## config.mk

```make
export PLATFORM = asap7
export DESIGN_NAME = thread_fetch_unit
export DESIGN_NICKNAME = d
export VERILOG_FILES = /design/src/rtl/thread_fetch_unit.sv
export SDC_FILE = /design/constraint.sdc
export NUM_CORES = 1
export LEC_CHECK = 0
export ABC_AREA = 0
export BUFFER_PORTS_ARGS = -buffer_cell BUFx2_ASAP7_75t_R
export CORE_ASPECT_RATIO = 0.9
export CORE_MARGIN = 2
export CORE_UTILIZATION = 53
export CORNER = WC
export DETAILED_ROUTE_END_ITERATION = 10
export HOLD_SLACK_MARGIN = 6.0
export PLACE_DENSITY = 0.85
export SYNTH_ARGS = -nofsm -noshare
export SYNTH_HDL_FRONTEND = slang
export SYNTH_SLANG_ARGS = --single-unit
```

## constraint.sdc

```tcl
# times in ps, capacitances in fF
create_clock -name clk -period 470 [get_ports clk]
set_clock_uncertainty 20 [all_clocks]
set_input_delay 94 -clock clk [delete_from_list [all_inputs] [get_ports clk]]
set_output_delay 94 -clock clk [all_outputs]
set_load 0.5 [all_outputs]
```

## src/rtl/thread_fetch_unit.sv

```systemverilog
// Multi-hart instruction fetch unit: per-hart PC file, one outstanding memory request at a time.
// Define FETCH_PERF_CNT_EN to build the saturating delivered-instruction counter on fetch_cnt_o.
module thread_fetch_unit #(
    parameter int          NUM_THREADS       = 4,
    parameter int          THREAD_ADDR_WIDTH = 2,
    parameter logic [31:0] BOOT_ADDR         = 32'h0000_0080
) (
    input  logic                         clk,
    input  logic                         rst,
    input  logic                         enable,
    input  logic [THREAD_ADDR_WIDTH-1:0] hart_sel_i,
    input  logic                         stall_i,
    input  logic                         redirect_valid_i,
    input  logic [THREAD_ADDR_WIDTH-1:0] redirect_hart_i,
    input  logic [31:0]                  redirect_pc_i,
    output logic                         instr_req_o,
    output logic [31:0]                  instr_addr_o,
    input  logic                         instr_gnt_i,
    input  logic                         instr_rvalid_i,
    input  logic [31:0]                  instr_rdata_i,
    output logic                         instr_valid_o,
    output logic [31:0]                  instr_o,
    output logic [31:0]                  pc_o,
    output logic [THREAD_ADDR_WIDTH-1:0] hart_o,
    output logic                         busy_o,
    output logic [31:0]                  fetch_cnt_o
);

    typedef enum logic [1:0] {IDLE, REQ, WAIT, HOLD} state_t;

    state_t                         state, state_nxt;
    logic [31:0]                    pc [NUM_THREADS];
    logic [THREAD_ADDR_WIDTH-1:0]   hart_q;
    logic [31:0]                    addr_q;
    logic                           kill_q, kill_nxt;
    logic                           redirect_hit;
    logic                           killed;
    logic                           launch;
    logic                           capture;
    logic                           deliver;
    logic                           hold_keep;

    assign redirect_hit = redirect_valid_i && (redirect_hart_i == hart_q);
    // A redirect arriving in the same cycle as rvalid must also discard the response.
    assign killed       = kill_q || redirect_hit;
    assign hold_keep    = (state == HOLD) && stall_i && !redirect_hit;

    assign instr_req_o  = (state == REQ);
    assign instr_addr_o = addr_q;
    assign busy_o       = (state != IDLE);

    always_ff @(posedge clk or negedge rst) begin
        if (!rst) begin
            state  <= IDLE;
            kill_q <= 1'b0;
        end else begin
            state  <= state_nxt;
            kill_q <= kill_nxt;
        end
    end

    always_comb begin
        state_nxt = state;
        kill_nxt  = kill_q;
        launch    = 1'b0;
        capture   = 1'b0;
        deliver   = 1'b0;
        case (state)
            IDLE: begin
                kill_nxt = 1'b0;
                if (enable && !stall_i) begin
                    launch    = 1'b1;
                    state_nxt = REQ;
                end
            end
            REQ: begin
                if (redirect_hit) kill_nxt = 1'b1;
                if (instr_gnt_i) state_nxt = WAIT;
            end
            WAIT: begin
                if (redirect_hit) kill_nxt = 1'b1;
                if (instr_rvalid_i) begin
                    kill_nxt = 1'b0;
                    if (killed) begin
                        state_nxt = IDLE;
                    end else begin
                        capture = 1'b1;
                        if (stall_i) begin
                            state_nxt = HOLD;
                        end else begin
                            state_nxt = IDLE;
                            deliver   = 1'b1;
                        end
                    end
                end
            end
            HOLD: begin
                if (redirect_hit) begin
                    state_nxt = IDLE;
                end else if (!stall_i) begin
                    state_nxt = IDLE;
                    deliver   = 1'b1;
                end
            end
            default: state_nxt = IDLE;
        endcase
    end

    // Redirect has priority over the post-delivery increment on the same hart.
    always_ff @(posedge clk or negedge rst) begin
        if (!rst) begin
            for (int i = 0; i < NUM_THREADS; i++) pc[i] <= BOOT_ADDR;
        end else begin
            for (int i = 0; i < NUM_THREADS; i++) begin
                if (redirect_valid_i && (redirect_hart_i == THREAD_ADDR_WIDTH'(i)))
                    pc[i] <= redirect_pc_i;
                else if (deliver && (hart_q == THREAD_ADDR_WIDTH'(i)))
                    pc[i] <= pc[i] + 32'd4;
            end
        end
    end

    always_ff @(posedge clk or negedge rst) begin
        if (!rst) begin
            hart_q        <= '0;
            addr_q        <= '0;
            instr_valid_o <= 1'b0;
            instr_o       <= '0;
            pc_o          <= '0;
            hart_o        <= '0;
        end else begin
            if (launch) begin
                hart_q <= hart_sel_i;
                addr_q <= pc[hart_sel_i];
            end
            if (capture) begin
                instr_o <= instr_rdata_i;
                pc_o    <= addr_q;
                hart_o  <= hart_q;
            end
            instr_valid_o <= capture || hold_keep;
        end
    end

`ifdef FETCH_PERF_CNT_EN
    logic [31:0] cnt_q;

    always_ff @(posedge clk or negedge rst) begin
        if (!rst)
            cnt_q <= '0;
        else if (deliver && (cnt_q != 32'hFFFF_FFFF))
            cnt_q <= cnt_q + 32'd1;
    end

    assign fetch_cnt_o = cnt_q;
`else
    assign fetch_cnt_o = '0;
`endif

endmodule

```

==> results of run 1 <==
==> flip-flops by register name (all words and copies together) (netlist names) <==
name,flops
instr_addr_o,32
pc,128
instr_valid_o,1
kill_q,1
hart_q,2
hart_o,2
pc_o,32
instr_o,32
state,2
==> metal layers <==
| layer | wire [µm] | part of all wire [%] | track usage (%) |
|---|---|---|---|
| M4 | 1390 | 21 | 4.69 |
| M5 | 286 | 4.2 | 2.97 |
| M7 | 0 | 0 | 0 |
| M6 | 5 | 0.074 | 0 |
| M2 | 1820 | 27 | 30.4 |
| M3 | 3260 | 48 | 28.0 |
==> power breakdown <==
part           switching [mW]  internal [mW]
sequential             0.0906          0.690
clock                   0.165          0.224
combinational           0.527          0.527
total                   0.783           1.44
==> final cells by class <==
cell class / count / area share (%)
tie cells: 264 / 4.31
multi-input cells: 925 / 36.5
inverters: 250 / 4.11
well taps: 136 / 1.48
clock inverters: 2 / 0.147
repair buffers: 587 / 18.0
clock buffers: 46 / 2.65
flip-flops and latches: 232 / 32.8
==> Yosys cell counts, types with 16 or more instances <==
cell type      n  area share, %
INVx1        250            5.3
DFFASRHQNx1  232             43
AND2x2        32            1.4
AO221x1       53            3.8
NAND2x1       74            3.1
OR5x1         16           0.91
AND3x1        48            2.0
OR2x2         31            1.3
OR4x1         43            2.1
AO22x1        18            1.1
OR3x1         80            3.4
AO21x1       194            8.3
BUFx2        139            4.9
OA211x2       81            4.6
NOR2x1        49            2.1
OA21x2        56            2.8
AO32x1        47            2.7
AND4x1        22            1.1
==> worst max-delay path by stage <==
stage,slack (ps),startpoint,depth (start not counted),end
2_1_floorplan,-56,pc[36],7,pc[60]
3_3_place_gp,-24,redirect_hart_i[0],9,pc[22]
3_5_place_dp,-31,redirect_hart_i[0],9,pc[12]
4_1_cts,-12,pc[5],6,pc[24]
5_1_grt,-25,state[1],9,pc[11]
6_report,-23,state[1],9,pc[11]
==> cells by family after synthesis <==
group           count (synthesis)  synth area share (%)
other cells                     2                0.0425
xor+xnor                        9                 0.702
simple gates                  416                  18.9
flops                         232                  42.8
compound gates                500                  27.0
buf+inv                       395                  10.6
==> per-stage QoR <==
stage               util (%)  std cells  TNS [ps]  power (mW)  instance area (µm²)
finish                  70.5       2442      -829        2.23                  268
global route            70.5       2442     -1561        2.29                  268
CTS                     69.1       2402      -241        2.17                  263
detailed placement      64.1       2207     -2295        1.75                  243
global placement        64.1       2207     -1673        1.73                  243
floorplan                  -       1816      -912        1.42                  219
==> worst reg2reg max path, delay by kind of cell, from the launching register on <==
kind	cells	stage delay, ps
DFF	1	101
AOI/OAI and AO/OA	2	86
buffers and inverters	4	157
and+or+nand+nor	3	93
==> timing repair <==
action	in CTS	in global routing
hold buffers	124	9
setup buffers	22	29
endpoints found under the setup margin	117	167
pin swaps	20	53
endpoints found under the hold margin	210	10
cloned	1	3
==> flow_summary.ini, run 1 <==
[run_status]
status = finished with violations
failed_checks = negative setup slack

[die]
io_pins = 208
num_rows = 68
die_y_um = 22.7
die-area_um2 = 562
start_util_pct = 54.2
die_x_um = 24.8
coreArea_um2 = 380

[sta]
setup_ws_ps = -22.9
fmax_mhz = 2030
period_share_pct = 105
slew_violations = 0
whs_ps = 11.7
max_slew_margin_pct = 25.4
tightest_slew_ps = 239
finalCriticalPeriod_ps = 493
setup_violations = 95
grt_setup_unrepaired = true
hold_viol_final = 0

[worst_setup_path]
cp-end-kind = register
crit_chain = BUFx3 > OR4x1 > AOI21x1 > BUFx3 > NAND2x2 > BUFx6f > BUFx3 > NOR2x2 > AO221x1
worstSetupPathType = register to register
crit_arrival_ps = 588
critPathMaxStageDelay_ps = 101
ff2ff_setup_slack_ps = -23
r2r_cells = 9
required_ps = 565
critPathSlowestCell = DFFASRHQNx1
cp-start-kind = register
reg2reg_to = pc[11]
crit_buf_inv = 4
critPathTopFamily = buffers and inverters
cp_max_fo = 7
cp_common_cell = BUFx3
rr_startpoint = state[1]

[detailed_routing]
drc = 0
drt_wl_total_um = 6760
dr_total_vias = 19595
drt_iter0_drc = 784
routed_via_density = 8.02
detail-route-antenna-nets = 0
drt_first_pass_iters = 5
avgRoutedWirePerCell_um = 2.77

[placed_design]
dp_hpwl_um = 4860
numPortBuffers = 175
routabilityCongestion = 0.637
dp_slack_ps = -31.4

[clock_tree]
root_buffer = BUFx4
h-tree-depth = 1
clkLatencyLatePin_ps = 150
clock-sinks = 232
clkSlewWorstSetupHoldPaths_ps = 23
cts_tree = built
cts_made_buffers = 29
cts_max_path_buffers = 3

[logic_synthesis]
yosysWarnings = 1
synthCells = 1554
syn_area_um2 = 206
synth.yosys.seq_area_share_pct = 42.8
synthArstFlopShare_pct = 100
synth_area_per_cell_um2 = 0.132
synth_seq_cells = 232
yosys.cell_types.count = 38
dominantRegCellSynth = DFFASRHQNx1

[worst_hold_path]
min_to = pc[124]
hold_depth = 3
min_path_type = input port to register
worstHoldStart = redirect_pc_i[28]

[pwr]
peakVddDrop_mv = 4.28
total_leakage_power_nw = 2770
power_density_mw_per_mm2 = 8310

[layout]
drive_above_1_share_pct = 38.7
multi_input_area_um2 = 97.6
final_common_cell = BUFx2
nNetsFinal = 2364
mostFrequentLayoutCells = BUFx2 (491), INVx1 (246), DFFASRHQNx1 (232), TIEHIx1 (232), AO21x1 (194)
fillCellCount = 1607
register_area_um2 = 87.9
syn2layout_area_growth_pct = 30.3
antenna-diode-count = 0

[grt]
grt_pass1_wl_um = 9700
grt_max_degree = 64
grt_pass1_vias = 16640
grt_use_total_pct = 13.6
overflow = 0

[run]
maxCapViolCount = 0
No activity file was read; power rests on OpenSTA's default activity.
==> run 2: changes to the inputs <==
- CORE_ASPECT_RATIO: 0.9 -> unset
==> run 2 against run 1 <==
The run still ends with negative setup slack unresolved. Count of clock-buffer cells in the layout grew 3. Sequential cell count is the same. Worst hold slack lost 4.3 ps. Critical path depth shrank 2. First-iteration DRC count shrank 15%. Design area grew 0.56%. Critical endpoint is now pc[13]. Sequential power is essentially flat. Non-clock buffer count shrank 20.
==> flow_summary.ini, run 2 (same netlist as run 1, synthesis figures left out) <==
[worst_setup_path]
crit_buf_inv = 2
cp_max_fo = 8
r2r_cells = 7
critPathTopFamily = compound AO/OA/AOI/OAI gates
cp_common_cell = BUFx6f
critPathSlowestCell = DFFASRHQNx1
worstSetupPathType = register to register
crit_arrival_ps = 591
crit_chain = XOR2x2 > NAND3x2 > BUFx6f > AOI21x1 > BUFx6f > AO21x1 > AO221x1
cp-start-kind = register
required_ps = 567
critPathMaxStageDelay_ps = 113
cp-end-kind = register
cp_num_cells = 7

[die]
coreArea_um2 = 381
io_pins = 208
num_rows = 72
start_util_pct = 54.0
die_x_um = 23.7
die-area_um2 = 562
die_y_um = 23.7

[detailed_routing]
drt_iter0_drc = 664
drc = 0
detail-route-antenna-nets = 0
dr_total_vias = 19695
drt_first_pass_iters = 6
drt_wl_total_um = 6870
routed_via_density = 8.08
avgRoutedWirePerCell_um = 2.82

[sta]
finalCriticalPeriod_ps = 494
slew_violations = 0
tightest_slew_ps = 202
max_slew_margin_pct = 36.7
period_share_pct = 105
hold_viol_final = 0
finalSetupTns_ps = -838
setup_violations = 82
setup_ws_ps = -23.7
fmax_mhz = 2030
whs_ps = 7.41
grt_setup_unrepaired = true

[grt]
grt_max_degree = 71
overflow = 0
grt_pass1_vias = 16950
grt_use_total_pct = 13.8
grt_pass1_wl_um = 9890

[layout]
drive_above_1_share_pct = 38.4
nNetsFinal = 2348
syn2layout_area_growth_pct = 31.0
multi_input_area_um2 = 98.7
antenna-diode-count = 0
register_area_um2 = 87.9
mostFrequentLayoutCells = BUFx2 (464), INVx1 (246), DFFASRHQNx1 (232), TIEHIx1 (232), AO21x1 (194)
fillCellCount = 1534
final_common_cell = BUFx2
design_area_um2 = 269
largest_reg_flops = 128
max_flop_register = pc

[run]
maxCapViolCount = 0

[clock_tree]
clkLatencyLatePin_ps = 157
cts_made_buffers = 28
clkSlewWorstSetupHoldPaths_ps = 24
cts_max_path_buffers = 3
clock-sinks = 232
h-tree-depth = 1
root_buffer = BUFx4
cts_tree = built

[pwr]
total_leakage_power_nw = 2820
peakVddDrop_mv = 3.54
power.total_mw = 2.29
power_density_mw_per_mm2 = 8500

[placed_design]
dp_slack_ps = -21.2
numPortBuffers = 175
routabilityCongestion = 0.664
placed_area_um2 = 242
dp_hpwl_um = 4700

[run_status]
status = finished with violations
failed_checks = negative setup slack

[worst_hold_path]
min_path_type = input port to async pin
-- run 2: cell count changes in the layout (fill, tap and decap cells not counted), moves of 2 or more --
cell	change
AO22x1	-2
BUFx8	-2
AND2x4	+5
BUFx12f	+2
BUFx10	+4
AND2x2	-2
BUFx6f	+9
BUFx3	-4
AO22x2	+2
BUFx2	-27
-- run 2: report_power, final --
group	internal, mW	switching (mW)	leakage, nW
clock	0.268	0.173	161
combinational	0.531	0.532	2110
sequential	0.690	0.0925	548
-- run 2: per-stage QoR --
step	cells	util, %
2_1_floorplan	1816	-
3_3_place_gp	2197	63.5
3_5_place_dp	2197	63.5
4_1_cts	2413	69.6
5_1_grt	2438	70.7
6_report	2438	70.7
-- run 2: layer usage --
layer	global-route usage [%]	wire, µm
M7	0.0600	3
M6	0.0868	12
M5	3.98	327
M4	5.24	1370
M3	28.7	3320
M2	29.6	1830
-- run 2: final cells by class --
| type | instances | area share, % |
|---|---|---|
| inverter | 250 | 4.09 |
| clock inverter | 2 | 0.0704 |
| tap | 144 | 1.56 |
| timing repair buffer | 567 | 17.6 |
| sequential | 232 | 32.6 |
| multi-input combinational | 930 | 36.6 |
| clock buffer | 49 | 3.07 |
| tie | 264 | 4.29 |
-- run 2: path summary, 6_finish.rpt --
path / startpoint / slack [ps] / end
max: hart_q[1] / -24 / pc[13]
min: rst / 7 / instr_addr_o[6]
max reg2reg: hart_q[1] / -24 / pc[13]
min reg2reg: instr_addr_o[4] / 80 / pc_o[4]
max in group asynchronous: rst / 283 / pc[103]
min in group clk: redirect_pc_i[3] / 11 / pc[99]
-- run 2: worst min-delay path: cells and delay by family --
family / cells / cell delay (ps)
buffers and inverters: 4 / 129
-- run 2: timing repair --
action                                  in CTS  in global routing
endpoints found under the hold margin      223                  5
gates cloned                                 7                  6
hold buffers                               131                  4
pin swaps                                   42                 60
setup buffers                               27                 15
endpoints found under the setup margin      99                180
==> run 3: changes to the inputs <==
- CORE_MARGIN: 2 -> 1
==> run 3 against run 2 <==
Combinational power about the same. Critical path depth down 1. Register-to-register slack better by 5 ps. The run still ends with negative setup slack unresolved. Critical path type unchanged. Global-route usage up 1.7 points. Largest power group unchanged. First-iteration DRC count up 10%. Setup slack better by 4.8 ps. Routed wire length down 5.4%. Core utilization down 0.80 points. Final cell count down 0.41%.
==> flow_summary.ini, run 3 (same netlist as run 1, synthesis figures left out) <==
[grt]
grt_pass1_wl_um = 9410
overflow = 0
grt_pass1_vias = 16627
grt_use_total_pct = 15.6
grt_max_degree = 53

[clock_tree]
cts_made_buffers = 28
h-tree-depth = 1
cts_max_path_buffers = 3
clock-sinks = 232
clkLatencyLatePin_ps = 152
root_buffer = BUFx4
cts_tree = built
clkSlewWorstSetupHoldPaths_ps = 25

[detailed_routing]
route.m4.wl_um = 1230
drt_iter0_drc = 732
avgRoutedWirePerCell_um = 2.67
drt_wl_total_um = 6490
detail-route-antenna-nets = 0
drc = 0
m2_length_um = 1720
dr_total_vias = 19466
wl_m3_um = 3240
routed_via_density = 8.02
drt_first_pass_iters = 4

[sta]
grt_setup_unrepaired = true
max_slew_margin_pct = 49.9
hold_viol_final = 0
fmax_mhz = 2050
tightest_slew_ps = 160
finalCriticalPeriod_ps = 489
slew_violations = 0
setup_ws_ps = -18.9
setup_violations = 71
period_share_pct = 104

[pwr]
peakVddDrop_mv = 3.51
power_density_mw_per_mm2 = 8440
total_leakage_power_nw = 2740

[die]
coreArea_um2 = 382
num_rows = 72
die-area_um2 = 471
die_y_um = 21.7
start_util_pct = 53.8
io_pins = 208
die_x_um = 21.7

[worst_setup_path]
critPathSlowestCell = DFFASRHQNx1
required_ps = 565
crit_arrival_ps = 584
worstSetupPathType = register to register
critPathMaxStageDelay_ps = 115
cp_max_fo = 16
cp-start-kind = register
crit_chain = XOR2x2 > AND3x2 > OA31x2 > BUFx6f > AO21x1 > AO221x1
cp-end-kind = register

[placed_design]
numPortBuffers = 175
placed_area_um2 = 242
dp_hpwl_um = 4390
placedCellCount = 2200
routabilityCongestion = 0.630
dp_slack_ps = -22.9

[run_status]
failed_checks = negative setup slack
status = finished with violations

[layout]
antenna-diode-count = 0
nNetsFinal = 2337
design_area_um2 = 267
mostFrequentLayoutCells = BUFx2 (462), INVx1 (247), DFFASRHQNx1 (232), TIEHIx1 (232), AO21x1 (193)
max_flop_register = pc
fillCellCount = 1641
drive_above_1_share_pct = 38.0
syn2layout_area_growth_pct = 29.9
fin_cells = 2428
final_common_cell = BUFx2
largest_reg_flops = 128

[run]
maxCapViolCount = 0

[worst_hold_path]
min_path_type = input port to async pin
## run 3: cell types whose count changed in the layout (fill, tap and decap cells not counted), moves of 2 or more
| cell | change |
|---|---|
| BUFx6f | -13 |
| BUFx5 | +4 |
| BUFx8 | +4 |
| AND2x4 | -3 |
| BUFx12f | -3 |
| NAND2x1 | +3 |
| NAND2x2 | -3 |
| AND2x2 | +2 |
| BUFx2 | -2 |
| BUFx4f | +2 |
## run 3: through the flow
| stage | utilization [%] | power, mW | setup TNS, ps | hold WS (ps) |
|---|---|---|---|---|
| 2_1_floorplan | - | 1.42 | -912 | 31.2 |
| 3_3_place_gp | 63.4 | 1.71 | -822 | 81.8 |
| 3_5_place_dp | 63.4 | 1.73 | -1175 | 81.8 |
| 4_1_cts | 68.6 | 2.19 | -95.7 | 6.10 |
| 5_1_grt | 69.9 | 2.31 | -1236 | 8.36 |
| 6_report | 69.9 | 2.25 | -551 | 13.5 |
## run 3: report_power, final
group	internal [mW]	switching [mW]	leakage, nW	total, mW
clock	0.263	0.171	158	0.434
combinational	0.518	0.520	2030	1.04
sequential	0.690	0.0895	548	0.780
## run 3: area by class of cell
class                      count  area, µm²  area share (%)
timing repair buffer         558       45.9            17.2
clock buffer                  49       8.18            3.06
tap                          144       4.20            1.57
inverter                     250       11.0            4.12
clock inverter                 3      0.219          0.0819
sequential                   232       87.9            32.9
multi-input combinational    928       98.1            36.7
tie                          264       11.5            4.32
## run 3: what timing repair did
item                                    in CTS  in global routing
pin swaps                                   25                 38
setup buffers                               14                 17
gates cloned                                 1                  6
endpoints found under the hold margin      202                 21
hold buffers                               122                 16
endpoints found under the setup margin     124                162
## run 3: critical path: cells and delay by family, from the launching register on
kind | cells | cell delay [ps]
compound gates | 3 | 137
xor+xnor | 1 | 71
buf+inv | 1 | 43
flops | 1 | 115
simple gates | 1 | 64
## run 3: final timing paths
check,start,to,slack [ps],depth (start not counted)
max in group asynchronous,rst,pc[103],304,4
max,hart_q[1],pc[50],-19,6
min reg2reg,instr_addr_o[29],pc_o[29],84,2
min,rst,instr_addr_o[21],14,4
min in group clk,redirect_pc_i[25],pc[25],15,4
max reg2reg,hart_q[1],pc[50],-19,6
## run 3: metal layers
| layer | track usage, % | share of wire [%] | vias up |
|---|---|---|---|
| M7 | 0 | 0 | - |
| M1 | - | - | 6627 |
| M5 | 3.77 | 4.4 | 6 |
| M4 | 4.73 | 19 | 263 |
| M2 | 34.6 | 27 | 10136 |
| M6 | 0 | 0.062 | 0 |
| M3 | 32.9 | 50 | 2434 |
